### src/rtl/asm_pkg.sv
// asm_pkg: shared constants, mode/state enums and character helpers for the
//    line assembler (asm_encoder, asm_lookup).
package asm_pkg;
   localparam logic [7:0] LF_CHAR    = 8'h0A;
   localparam logic [7:0] SPACE_CHAR = 8'h20;
   typedef enum logic [3:0] {
      MODE_NONE, IMM, ZP, ABS, IZX, IZY, ZPX, ABY, ABX, IZP
   } mode_e;
   localparam logic [2:0] AAA_ORA = 3'd0;
   localparam logic [2:0] AAA_AND = 3'd1;
   localparam logic [2:0] AAA_EOR = 3'd2;
   localparam logic [2:0] AAA_ADC = 3'd3;
   localparam logic [2:0] AAA_STA = 3'd4;
   localparam logic [2:0] AAA_LDA = 3'd5;
   localparam logic [2:0] AAA_CMP = 3'd6;
   localparam logic [2:0] AAA_SBC = 3'd7;
   typedef enum logic [2:0] {C1, C2, C3, MODE, LOOKUP, EMIT, SKIP} state_e;
   // Mnemonic letters: 'A'..'Z' and '_'
   function automatic logic is_letter(input logic [7:0] c);
      return (c >= 8'h41 && c <= 8'h5A) || c == 8'h5F;
   endfunction
   // MODE_NONE means "not a mode character"
   function automatic mode_e char_to_mode(input logic [7:0] c);
      return c == 8'h23 ? IMM :
             c == 8'h5A ? ZP  :
             c == 8'h41 ? ABS :
             c == 8'h49 ? IZX :
             c == 8'h59 ? IZY :
             c == 8'h78 ? ZPX :
             c == 8'h79 ? ABY :
             c == 8'h58 ? ABX :
             c == 8'h50 ? IZP : MODE_NONE;
   endfunction
endpackage

### src/rtl/asm_lookup.sv
// asm_lookup: combinational {mnemonic, mode} -> {opcode, hit} table.
//    i_mnem   [23:0] three ASCII chars, first char in the top byte
//    i_mode          addressing mode (MODE_NONE = implied)
//    o_opcode [7:0]  encoded opcode (valid when o_hit)
//    o_hit           pair names a legal encoding
//    Macro ASM_THREAD_OPS_EN adds the thread-op implied mnemonics.
module asm_lookup
   import asm_pkg::*;
(
   input  logic [23:0] i_mnem,
   input  mode_e       i_mode,
   output logic [7:0]  o_opcode,
   output logic        o_hit
);
   logic       w_alu;
   logic [2:0] w_aaa;
   logic [2:0] w_bbb;
   logic       w_imp_hit;
   logic [7:0] w_imp;
   always_comb begin
      w_alu = 1'b1;
      w_aaa = AAA_ORA;
      case (i_mnem)
         "ORA":   w_aaa = AAA_ORA;
         "AND":   w_aaa = AAA_AND;
         "EOR":   w_aaa = AAA_EOR;
         "ADC":   w_aaa = AAA_ADC;
         "STA":   w_aaa = AAA_STA;
         "LDA":   w_aaa = AAA_LDA;
         "CMP":   w_aaa = AAA_CMP;
         "SBC":   w_aaa = AAA_SBC;
         default: w_alu = 1'b0;
      endcase
   end
   always_comb
      w_bbb = i_mode == IMM ? 3'b010 :
              i_mode == ZP  ? 3'b001 :
              i_mode == ABS ? 3'b011 :
              i_mode == IZX ? 3'b000 :
              i_mode == IZY ? 3'b100 :
              i_mode == ZPX ? 3'b101 :
              i_mode == ABY ? 3'b110 : 3'b111;
   always_comb begin
      w_imp_hit = 1'b1;
      w_imp     = 8'h00;
      case (i_mnem)
         "BRK": w_imp = 8'h00;
         "PHP": w_imp = 8'h08;
         "CLC": w_imp = 8'h18;
         "INA": w_imp = 8'h1A;
         "DEA": w_imp = 8'h3A;
         "PHY": w_imp = 8'h5A;
         "PLY": w_imp = 8'h7A;
         "PHX": w_imp = 8'hDA;
         "PLX": w_imp = 8'hFA;
         "TXA": w_imp = 8'h8A;
         "TYA": w_imp = 8'h98;
         "TXS": w_imp = 8'h9A;
         "TAY": w_imp = 8'hA8;
         "TAX": w_imp = 8'hAA;
         "TSX": w_imp = 8'hBA;
         "CLV": w_imp = 8'hB8;
         "DEY": w_imp = 8'h88;
         "INY": w_imp = 8'hC8;
         "DEX": w_imp = 8'hCA;
         "INX": w_imp = 8'hE8;
         "NOP": w_imp = 8'hEA;
         "SED": w_imp = 8'hF8;
         "SEI": w_imp = 8'h78;
         "CLI": w_imp = 8'h58;
         "CLD": w_imp = 8'hD8;
         "SEC": w_imp = 8'h38;
         "RTI": w_imp = 8'h40;
         "RTS": w_imp = 8'h60;
         "PHA": w_imp = 8'h48;
         "PLA": w_imp = 8'h68;
         "PLP": w_imp = 8'h28;
         "STP": w_imp = 8'hDB;
`ifdef ASM_THREAD_OPS_EN
         "CPU": w_imp = 8'h0F;
         "A24": w_imp = 8'h1F;
         "THR": w_imp = 8'h03;
         "THW": w_imp = 8'h13;
         "THY": w_imp = 8'h23;
         "THI": w_imp = 8'h33;
         "TTA": w_imp = 8'h43;
         "TAT": w_imp = 8'h53;
         "TTS": w_imp = 8'h63;
         "TST": w_imp = 8'h73;
         "_T_": w_imp = 8'hF3;
`endif
         default: w_imp_hit = 1'b0;
      endcase
   end
   // ALU group needs a mode, and there is no store-immediate
   assign o_hit    = w_alu ? (i_mode != MODE_NONE && !(w_aaa == AAA_STA && i_mode == IMM))
                           : (w_imp_hit && i_mode == MODE_NONE);
   assign o_opcode = w_alu ? (i_mode == IZP ? {w_aaa, 5'b10010} : {w_aaa, w_bbb, 2'b01})
                           : w_imp;
endmodule

### src/rtl/asm_encoder.sv
// asm_encoder: ASCII line assembler, one "MNM[mode]\n" line -> one opcode byte.
//    clk, reset            clock, synchronous active-high reset
//    in_char/in_valid/in_ready     character stream (spaces ignored)
//    out_opcode/out_valid/out_ready opcode stream
//    err                   one-cycle pulse when a line is rejected
//    mnem [23:0]           mnemonic of the current/last line
//    Macro ASM_THREAD_OPS_EN (in asm_lookup) enables the thread-op mnemonics.
module asm_encoder
   import asm_pkg::*;
(
   input  logic        clk,
   input  logic        reset,
   input  logic [7:0]  in_char,
   input  logic        in_valid,
   output logic        in_ready,
   output logic [7:0]  out_opcode,
   output logic        out_valid,
   input  logic        out_ready,
   output logic        err,
   output logic [23:0] mnem
);
   state_e      r_state;
   state_e      w_next;
   logic [23:0] r_mnem;
   mode_e       r_mode;
   logic        r_bad;
   logic [7:0]  r_opcode;
   logic        r_err;
   logic        w_acc;
   logic        w_lf;
   logic        w_letter;
   mode_e       w_mode;
   logic        w_modec;
   logic [7:0]  w_opcode;
   logic        w_hit;
   logic        w_ok;
   logic        w_done;
   asm_lookup u_lookup (
      .i_mnem   (r_mnem),
      .i_mode   (r_mode),
      .o_opcode (w_opcode),
      .o_hit    (w_hit)
   );
   assign w_acc    = in_valid && in_ready && in_char != SPACE_CHAR;
   assign w_lf     = in_char == LF_CHAR;
   assign w_letter = is_letter(in_char);
   assign w_mode   = char_to_mode(in_char);
   assign w_modec  = w_mode != MODE_NONE;
   // Malformed lines are funnelled through LOOKUP with r_bad set so every
   // rejection shares the same LF-to-err latency as a table miss.
   assign w_ok     = w_hit && !r_bad;
   assign w_done   = (r_state == LOOKUP && !w_ok) || (r_state == EMIT && out_ready);
   always_ff @(posedge clk)
      if (reset) r_state <= C1;
      else       r_state <= w_next;
   always_comb begin
      w_next = r_state;
      case (r_state)
         C1:     if (w_acc) w_next = w_lf ? C1 : w_letter ? C2 : SKIP;
         C2:     if (w_acc) w_next = w_lf ? LOOKUP : w_letter ? C3 : SKIP;
         C3:     if (w_acc) w_next = w_lf ? LOOKUP : w_letter ? MODE : SKIP;
         MODE:   if (w_acc) w_next = w_lf ? LOOKUP : w_modec ? MODE : SKIP;
         SKIP:   if (w_acc) w_next = w_lf ? LOOKUP : SKIP;
         LOOKUP: w_next = w_ok ? EMIT : C1;
         EMIT:   w_next = out_ready ? C1 : EMIT;
         default: w_next = C1;
      endcase
   end
   always_comb begin
      in_ready  = !(r_state inside {LOOKUP, EMIT});
      out_valid = r_state == EMIT;
   end
   always_ff @(posedge clk) begin
      if (reset) begin
         r_mnem   <= '0;
         r_mode   <= MODE_NONE;
         r_bad    <= 1'b0;
         r_opcode <= '0;
         r_err    <= 1'b0;
      end else begin
         r_err <= r_state == LOOKUP && !w_ok;
         if (r_state == LOOKUP && w_ok) r_opcode <= w_opcode;
         if (w_done) begin
            r_mnem <= '0;
            r_mode <= MODE_NONE;
            r_bad  <= 1'b0;
         end else begin
            if (w_acc && w_letter && r_state inside {C1, C2, C3}) r_mnem <= {r_mnem[15:0], in_char};
            if (w_acc && r_state == MODE && w_modec) begin
               if (r_mode != MODE_NONE) r_bad <= 1'b1;
               else                     r_mode <= w_mode;
            end
            if (w_acc && (w_next == SKIP || (w_lf && r_state inside {C2, C3}))) r_bad <= 1'b1;
         end
      end
   end
   assign out_opcode = r_opcode;
   assign err        = r_err;
   assign mnem       = r_mnem;
endmodule

### config.mk
export PLATFORM = asap7
export DESIGN_NAME = asm_encoder
export DESIGN_NICKNAME = d
export VERILOG_FILES = /design/src/rtl/asm_pkg.sv /design/src/rtl/asm_lookup.sv /design/src/rtl/asm_encoder.sv
export SDC_FILE = /design/constraint.sdc
export NUM_CORES = 1
export LEC_CHECK = 0
export ABC_AREA = 0
export CORE_MARGIN = 0.75
export CORE_UTILIZATION = 26
export CORNER = TC
export DETAILED_ROUTE_END_ITERATION = 12
export DONT_BUFFER_PORTS = 1
export PLACE_DENSITY = 0.5
export SKIP_CTS_REPAIR_TIMING = 1
export SYNTH_ARGS = -nofsm -noshare
export SYNTH_HDL_FRONTEND = slang
export SYNTH_SLANG_ARGS = --single-unit
### constraint.sdc
# times in ps, capacitances in fF
create_clock -name clk -period 415 [get_ports clk]
set_input_delay 20.75 -clock clk [delete_from_list [all_inputs] [get_ports clk]]
set_output_delay 20.75 -clock clk [all_outputs]
set_load 1 [all_outputs]
### After elaboration in Yosys (flattened, before gate mapping)

Index checks and enable logic that the tools add are counted.

* reductions and logical operators: 37
* order comparisons: 2
* equality and inequality tests: 68
* mux-type cells: 43
* bitwise gates (word level): 1

Operator list (number)
* $eq 24x23->1 const B: 40
* $pmux 8 s31: 1
* $eq 8x7->1 const B: 9
* $mux 3: 21
* $pmux 3 s7: 2
* $mux 4: 9
* $reduce_or 32->1: 1
* $eq 4x3->1 const B: 4
* $logic_and 1x1->1: 16
* $eq 3x3->1 const B: 5
* $eq 4x2->1 const B: 2
* $eq 8x4->1 const B: 1
* $eq 8x6->1 const B: 1
* $ge 8x7->1 const B: 1
* $le 8x7->1 const B: 1
* $mux 8: 1
* $ne 8x6->1 const B: 1
* $reduce_bool 2->1: 4
* $reduce_bool 4->1: 2
* $reduce_or 8->1: 1
* $mux 1: 7
* $eq 3x2->1 const B: 2
* $mux 5: 1
* $eq 4x1->1 const B: 1
* other kinds (11): 17

* register bits after elaboration: 41
* output and inout port bits: 35
* bits of input ports: 12
* word-level logic and storage cells: 157

### Longest topological paths before layout

Gate-level depths: netlist (run 1).

* depth in word-level cells: 20
* gate-level depth with buffers: 13
* depth with buffers taken out: 9

### By module

From an unflattened synthesis (run 1), not the netlist that was laid out.

* cell total of the unflattened synthesis: 426
* area total of the unflattened synthesis: 46.729 sq um

Modules (own cells, without submodules)
* asm_encoder: area each 30.895 sq um, sequential area each 11.956 sq um, cells each 257, instances 1
* asm_lookup: area each 15.834 sq um, sequential area each 0.000 sq um, cells each 169, instances 1

### Worst setup path before layout (run 1)

Ideal clock, no wire load.

* path type: register to register
* start: register r_mnem[8] (netlist: mnem[8])
* end: register r_mnem[0] (netlist: mnem[0])
* setup slack: -19.1 ps
* cell stages (with the launch flop): 13
* data arrival time: 427.3 ps
* setup time: 6.8 ps
* clock period less this slack: 434.1 ps
* path buffers: 3
* data required time: 408.2 ps
* cell sequence: DFFHQNx1 BUFx6f AND2x4 AND2x4 AND5x2 AO222x2 OR5x1 OR3x2 AO31x2 OA211x2 BUFx6f BUFx12f OA211x2

* longest elaborated chain between the ends: 12
* elaborated cells between the ends (all ways): 56
* classes of those cells: 41 x eq/ne; 4 x mux; 11 x reduce/logical

Ends and longest elaborated chain
* start: declaration: RTL line asm_encoder.sv:24 `logic [23:0] r_mnem;`
* start signal: assignment: RTL line asm_encoder.sv:88 `if (w_acc && w_letter && r_state inside {C1, C2, C3}) r_mnem <= {r_mnem[15:0], in_char};`
* $eq 24x23->1: RTL line asm_lookup.sv:23 `case (i_mnem)`
* $pmux 3 s7: RTL line asm_lookup.sv:23
* $eq 3x3->1: RTL line asm_lookup.sv:96 `assign o_hit = w_alu ? (i_mode != MODE_NONE && !(w_aaa == AAA_STA && i_mode == IMM))`
* $logic_and 1x1->1: RTL line asm_lookup.sv:96
* $logic_not 1->1: RTL line asm_lookup.sv:96
* $logic_and 1x1->1: RTL line asm_lookup.sv:96
* $mux 1 *: RTL line asm_lookup.sv:96
* $logic_and 1x1->1 *: RTL line asm_encoder.sv:51 `assign w_ok = w_hit && !r_bad;`
* $logic_not 1->1 *: RTL line asm_encoder.sv:52 `assign w_done = (r_state == LOOKUP && !w_ok) || (r_state == EMIT && out_ready);`
* $logic_and 1x1->1 *: RTL line asm_encoder.sv:52
* $logic_or 1x1->1 *: RTL line asm_encoder.sv:52
* $reduce_or 2->1 (no line) *

Every way passes the cells marked *; elsewhere a longest branch is shown, timed or not.
A chain may end at the register's enable or synchronous reset.

### Final worst setup path (run 1)

* start: register r_mnem[15] (netlist: mnem[15])
* end: register r_mnem[19] (netlist: mnem[19])

Same word-level chain as after synthesis.

==> summary.md, run 1 <==
| Metric | Value |
|---|---|
| Clock Tree Root | BUFx4 |
| Final hold vios | 2 |
| Storage cell area | 12.0 um^2 |
| Layout cell share with drive strength beyond 1 | 46.9% |
| Largest stage delay on the critical path | around 73 ps |
| Worst Hold Slack | -0.117 ps |
| Setup ws final | -9.67 ps |
| Period Utilization, post-route | 102% |
| CTS tree | built |
| Area share of and/or/nand/nor cells after synthesis | between 40% and 50% |
| Routed len/inst | roughly 2.2 um |
| WHS Endpoint | r_mode[2]$_SDFFE_PP0P_ |
| DIE AREA | about 230 um^2 |
| Warnings, synthesis | 1 |
| Internal | 0.197 mW |
| FF-to-FF setup slack | -10 ps |
| Fillers | about 880 |
| Type of the worst min-delay path | in -> reg |
| Relative slew slack | a little under three fifths |
| Critical path, cell by cell | AND4x2 > AND5x2 > AO32x1 > OR5x1 > OR3x2 > AO31x2 > OA211x2 > BUFx12f > OA211x2 |
| Top_reg_cell synth | DFFHQNx1 |
| Cells after DPL | 598 |
| Antenna Cells | 0 |
| Core outline area | around 180 um^2 |
| Pwr Total | 0.274 mW |
| Post-Syn Area per Cell | between 0.1 and 0.15 um^2 |
| H-tree depth | 2 |
| CTS buffer count | 5 |
| Min cycle time layout | approximately 420 ps |
| First-pass GRT wire length | about 2000 um |
| Layout Nets | 535 |
| Cell family with most CP delay | simple AND/OR/NAND/NOR gates |
| Top layer in use | M5 |
| Fin. max-slew vios | 0 |
| XOR/XNOR share of the synthesized area | 0% |
| Area of the multi-input gates | 32.0 um^2 |
| Clock power frac | about a third |
| Wire length on M4 | roughly 120 um |
| Flop pwr share | 46.3% |
| Post-Synthesis Net Count | between 400 and 500 |
| Critical path endpoint category | flip-flop |
| DRC viols | 0 |
| Lkg Pwr | approximately 70 nW |
| Layout Utilization | 33.5% |
| Worst Tran Pin Value | between 100 and 150 ps |
| Worst skew pair latency | around 60 ps |
| Wirelength, routed | between 1000 and 1500 um |
| Reg2reg end | mnem[19]$_SDFFE_PP0P_ |
| Comb power frac | about a fifth |
| # port buffers | 0 |
| First-pass iteration count of the detailed router | 2 |
| Dpl ws | -10.2 ps |
| M2 WL | between 500 and 600 um |
| Compound-Gate Fraction of Synth Area | around 23% |
| Final GP Congestion | between 0.5 and 0.6 |
| RSZ-0062 raised after global routing | true |
| Vias per cell | ~7.3 |
| CP Launch Type | flip-flop |
| HPWL Detailed | 1070 um |
| Site Rows | 50 |
| Vias in the first global route | about 4000 |
| Max cap viols | 0 |
| Clk sinks | 41 |
| CP max-delay cell | DFFHQNx1 |
| Post-DP Area | ~58 um^2 |
| Clock-pin slew of the registers on the worst-case setup and hold paths | 28 ps |
| Max rail drop VDD | approximately 1.3 mV |
| Register area share after synthesis | 24.9% |
| Status | finished, violations left |
| Asr flop ratio synth | 0% |
| Clock Skews | between 4 and 5 ps |
| Largest family of logic cells by synthesized area | simple AND/OR/NAND/NOR gates |
| Cell area after synthesis | around 48 um^2 |
| Net Sw Power | roughly 0.076 mW |
| # IOs | 47 |
| Most frequent cell on the critical path | OA211x2 |
| Unique masters post-synth | 39 |
| DR iter-0 viols | between 90 and 100 |
| Grt ovf | 0 |
| Die height | about 15 um |
| GRT Resource Usage Total | a little under 7% |
| Clock Path Buffers | 2 |
| Final ANT Viol Nets | 0 |
| Buf/Inv on CP | 1 |
| Crit path DAT | a little under 500 ps |
| Net Sw Frac | between 20% and 30% |
| Reg2reg path depth | 9 |
| Area share of fa/ha/maj cells after synthesis | 0% |
| M3 WL | 651 um |
| Max FO, Critical Path | 28 |
| Yosys reg bits | between 40 and 50 |
| Failing checks | hold timing, setup timing |
| Via count | 4579 |
| Final instance area | approximately 61 um^2 |
| Pwr per Cell Area | roughly 4500 nW/um^2 |
| Worst path required time | 471 ps |
| WS Path Type | reg -> reg |
| Max Clock Freq | ~2.4 GHz |
| Fin cells | between 600 and 700 |
| Cells after synthesis | 419 |
| Hold path depth | 3 |
| Final Setup Violations | 21 |
| Setup TNS | -125 ps |
| Area grow syn2layout | 27.4% |
| Largest net degree at the start of global routing | 33 |
| Chip width | ~15 um |
| Hold Crit Start | in_char[1] |
| Worst r2r src | mnem[15]$_SDFFE_PP0P_ |
| Initial core utilization | between 20% and 30% |
-- registers in the layout, summed over array words and instances (netlist names) --
name,cells
out_opcode,8
err,1
r_mode,4
mnem,24
r_state,3
r_bad,1
-- power by group through the flow --
stage,sequential [mW],combinational [mW],clock [mW]
after floorplan,0.131,0.0392,0
after detailed placement,0.131,0.0503,0
after CTS,0.126,0.0505,0.0935
final,0.127,0.0547,0.0925
after global routing,0.127,0.0575,0.0970
after global placement,0.131,0.0501,0
-- logic make-up after synthesis --
group | after synthesis
flops | 41
buf+inv | 80
simple gates | 204
compound gates | 94
-- layout by cell type (no fill, tap or decap), types with 4 or more instances in the layout --
cell type and n:
AND2x2 23, AND3x1 33, AND3x2 5, AND4x1 22, AND4x2 6, AND5x1 19
AND5x2 4, AO21x1 10, AO32x1 12, BUFx2 13, BUFx3 102, BUFx4 5
DFFHQNx1 38, INVx1 47, INVx2 8, NAND2x1 28, NOR2x1 16, OA211x2 32
OA21x2 17, OAI21x1 6, OR2x2 5, OR3x1 14, OR4x1 13, OR5x1 8
-- how the worst max path moves through the flow --
stage | endpoint | startpoint | slack, ps | depth (start not counted)
2_1_floorplan | mnem[0]$_SDFFE_PP0P_ | mnem[3]$_SDFFE_PP0P_ | -12 | 11
3_3_place_gp | mnem[22]$_SDFFE_PP0P_ | mnem[10]$_SDFFE_PP0P_ | -12 | 10
3_5_place_dp | mnem[17]$_SDFFE_PP0P_ | mnem[11]$_SDFFE_PP0P_ | -10 | 10
4_1_cts | mnem[19]$_SDFFE_PP0P_ | mnem[10]$_SDFFE_PP0P_ | -16 | 10
5_1_grt | mnem[19]$_SDFFE_PP0P_ | mnem[10]$_SDFFE_PP0P_ | -15 | 10
6_report | mnem[19]$_SDFFE_PP0P_ | mnem[15]$_SDFFE_PP0P_ | -10 | 9
-- metal layers --
layer	up-vias	track usage [%]
M1	1791	-
M2	2456	15.7
M3	288	13.7
M4	44	1.98
M5	0	1.74
M6	0	0
M7	-	0
-- tightest hold or removal path, delay by kind of cell --
| kind | cells | cell delay [ps] |
|---|---|---|
| buf+inv | 1 | 12 |
| simple gates | 1 | 19 |
| compound gates | 1 | 22 |
-- final cells by class --
type / instances / area share (%)
clock buffers: 6 / 1.55
clock inverters: 2 / 0.285
inverters: 57 / 4.35
multi-input cells: 299 / 52.3
flip-flops and latches: 41 / 19.6
well taps: 100 / 4.76
repair buffers: 119 / 17.2
-- cells in the mapped netlist, types with 2 or more instances --
library cell	number	area share [%]
OA21x2	17	3.6
AO32x1	12	2.9
INVx3	2	0.30
OR5x1	8	1.9
DFFHQNx1	41	25
OR4x1	13	2.8
OR3x1	14	2.5
NAND3x1	2	0.67
BUFx6f	7	2.1
AND4x2	4	0.97
OR2x2	5	0.91
NOR3x1	2	0.67
AOI21x1	3	0.73
INVx2	6	0.73
AND2x2	24	4.4
AO21x1	10	1.8
OA211x2	32	7.8
BUFx2	15	2.3
AO221x1	3	0.91
OAI21x1	6	1.5
AND4x1	23	4.9
AO222x2	3	1.1
INVx1	49	4.5
AND2x4	2	0.61
AOI211x1	2	0.73
AND3x1	38	6.9
NAND2x1	28	5.1
NOR2x1	16	2.9
AND5x1	22	5.3
(Power assumes the default switching activity.)
==> inputs of run 2 (changes only) <==
--- a/config.mk
+++ b/config.mk
@@ -12,6 +12,7 @@
 export DETAILED_ROUTE_END_ITERATION = 12
 export DONT_BUFFER_PORTS = 1
 export PLACE_DENSITY = 0.5
+export REMOVE_ABC_BUFFERS = 1
 export SKIP_CTS_REPAIR_TIMING = 1
 export SYNTH_ARGS = -nofsm -noshare
 export SYNTH_HDL_FRONTEND = slang
==> run 2 against run 1 <==
Effect of this change:
- the run ends with setup timing unresolved
- first-iteration DRC count rose by 27%
- total power fell by 8.7%
- final area decreased by 0.93%
- clock skew is 0.075 ps lower
- critical path type unchanged
- critical endpoint is now mnem[11]$_SDFFE_PP0P_
==> summary.md, run 2 (synthesized netlist as in run 1, its figures left out) <==
| Metric | Value |
|---|---|
| Chip width | 15.1 um (unchanged) |
| Max cap viols | 0 (unchanged) |
| Largest stage delay on the critical path | 75 ps (was 73 ps) |
| Area grow syn2layout | 26.3% (was 27.4%) |
| Clock Skews | 4.69 ps (was 4.77 ps) |
| Clock power frac | 27.6% (was 33.8%) |
| DIE AREA | 228 um^2 (unchanged) |
| Clk sinks | 41 (unchanged) |
| Worst Tran Pin Value | 146 ps (was 137 ps) |
| Pwr per Cell Area | 4120 nW/um^2 (was 4470 nW/um^2) |
| Final GP Congestion | 0.585 (was 0.569) |
| Relative slew slack | 54.5% (was 57.1%) |
| Buf/Inv on CP | 1 (unchanged) |
| Critical path, cell by cell | NOR2x2 > AND2x4 > AND5x2 > AO222x2 > OR5x1 > OR3x2 > AO31x2 > OA211x2 > BUFx12f > OA211x2 (was AND4x2 > AND5x2 > AO32x1 > OR5x1 > OR3x2 > AO31x2 > OA211x2 > BUFx12f > OA211x2) |
| Most frequent cell on the critical path | OA211x2 (unchanged) |
| Max rail drop VDD | 1.27 mV (was 1.30 mV) |
| Reg2reg path depth | 10 (was 9) |
| M3 WL | 637 um (was 651 um) |
| Vias per cell | 7.49 (was 7.34) |
| CTS tree | built (unchanged) |
| Dpl ws | -1.29 ps (was -10.2 ps) |
| Final ANT Viol Nets | 0 (unchanged) |
| Initial core utilization | 26.3% (unchanged) |
| Layout cell share with drive strength beyond 1 | 45.3% (was 46.9%) |
| Most common cell after layout, fill and taps aside | BUFx3 (unchanged) |
| Setup ws final | -9.78 ps (was -9.67 ps) |
| Net Sw Frac | 29.8% (was 27.9%) |
| First-pass GRT wire length | 2040 um (was 2000 um) |
| Max FFs per register | 24 (unchanged) |
| Vias in the first global route | 4002 (was 4001) |
| CTS buffer count | 5 (unchanged) |
| Crit path DAT | 481 ps (about the same) |
| # port buffers | 0 (unchanged) |
| Net Sw Power | 0.0744 mW (was 0.0764 mW) |
| Largest net degree at the start of global routing | 33 (unchanged) |
| Routed len/inst | 2.19 um (was 2.17 um) |
| Critical path endpoint category | flip-flop (unchanged) |
| Antenna Cells | 0 (unchanged) |
| Failing checks | setup timing (was hold timing, setup timing) |
| M2 WL | 561 um (was 530 um) |
| Worst path required time | 471 ps (about the same) |
| CP max-delay cell | DFFHQNx1 (unchanged) |
| Wirelength, routed | 1360 um (was 1350 um) |
| CP Depth | 10 (was 9) |
| DRC viols | 0 (unchanged) |
| Comb power frac | 21.9% (was 20.0%) |
| Clock Path Buffers | 2 (unchanged) |
| Top layer in use | M5 (unchanged) |
| CP Launch Point | mnem[10]$_SDFFE_PP0P_ (was mnem[15]$_SDFFE_PP0P_) |
| Type of the worst min-delay path | in -> reg (unchanged) |
| Grt ovf | 0 (unchanged) |
| Wire length on M4 | 134 um (was 124 um) |
| Min cycle time layout | 425 ps (about the same) |
| Cell family with most CP delay | simple AND/OR/NAND/NOR gates (unchanged) |
| Final Setup Violations | 24 (was 21) |
| Clock Tree Root | BUFx4 (unchanged) |
| Most frequent cells in the layout | BUFx3, INVx1, DFFHQNx1 (unchanged) |
| Layout Nets | 534 (was 535) |
| Via count | 4665 (was 4579) |
| Setup TNS | -129 ps (was -125 ps) |
| Fin. max-slew vios | 0 (unchanged) |
| Die height | 15.1 um (unchanged) |
| Final hold vios | 0 (was 2) |
| Internal | 0.175 mW (was 0.197 mW) |
| Lkg Pwr | 69.2 nW (was 69.8 nW) |
| DR iter-0 viols | 124 (was 98) |
| Core outline area | 183 um^2 (unchanged) |
| Site Rows | 50 (unchanged) |
| Max FO, Critical Path | 27 (was 28) |
| Worst r2r src | mnem[10]$_SDFFE_PP0P_ (was mnem[15]$_SDFFE_PP0P_) |
| HPWL Detailed | 1080 um (was 1070 um) |
| Clock-pin slew of the registers on the worst-case setup and hold paths | 27 ps (was 28 ps) |
| RSZ-0062 raised after global routing | true (unchanged) |
| Hold path depth | 3 (unchanged) |
| Worst skew pair latency | 60 ps (about the same) |
| Max Clock Freq | 2.35 GHz (about the same) |
| CP Launch Type | flip-flop (unchanged) |
| First-pass iteration count of the detailed router | 4 (was 2) |
| # IOs | 47 (unchanged) |
| H-tree depth | 2 (unchanged) |
| GRT Resource Usage Total | 6.96% (was 6.84%) |
| Hold Crit Start | in_char[1] (unchanged) |
| Flop pwr share | 50.5% (was 46.3%) |
| WS Path Type | reg -> reg (unchanged) |
| Status | finished, violations left (unchanged) |
| Period Utilization, post-route | 102% (about the same) |
[run 2: changes by cell type in the layout (fill, tap and decap cells not counted), sizes merged]
cell / previous run / this run
BUF: 125 / 124
[run 2: through the flow]
stage | instances | instance area, um^2 | power, mW | util [%] | hold WS (ps)
6_report | 623 | 60.7 | 0.250 | 33.2 | 4.00
5_1_grt | 623 | 60.7 | 0.257 | 33.2 | 2.82
4_1_cts | 603 | 58.4 | 0.247 | 31.9 | -48.7
3_5_place_dp | 595 | 57.6 | 0.181 | 31.5 | 17.8
3_3_place_gp | 595 | 57.6 | 0.181 | 31.5 | 17.6
2_1_floorplan | 396 | 45.7 | 0.162 | - | 16.4
[run 2: final cells by class]
class,count,area [um^2]
Fill cell,929,122
Multi-Input combinational cell,299,31.8
Sequential cell,41,12.0
Timing Repair Buffer,118,10.6
Tap cell,100,2.92
Inverter,57,2.65
Clock buffer,6,0.583
Clock inverter,2,0.175
[run 2: layer usage]
layer,vias to the layer above,GRT usage (%)
M7,-,0
M6,0,0
M5,0,1.54
M4,34,2.17
M3,314,13.4
M2,2528,16.7
M1,1789,-
[run 2: path summary, 6_finish.rpt]
check / endpoint / slack [ps]
max: mnem[11]$_SDFFE_PP0P_ / -10
min: mnem[1]$_SDFFE_PP0P_ / 4
max reg2reg: mnem[11]$_SDFFE_PP0P_ / -10
min reg2reg: out_opcode[3]$_SDFFE_PP0P_ / 58
[run 2: power groups by stage]
stage	Clock [mW]	Combinational [mW]	Sequential, mW
floorplan	0	0.0302	0.132
global placement	0	0.0499	0.131
detailed placement	0	0.0501	0.131
CTS	0.0704	0.0503	0.126
global route	0.0734	0.0574	0.126
finish	0.0691	0.0546	0.126
[run 2: worst reg2reg max path, delay by kind of cell (launching register included)]
kind,cells,stage delay [ps]
AO/OA/AOI/OAI,4,160
buffers and inverters,1,22
flip-flops,1,75
AND/OR/NAND/NOR,5,164
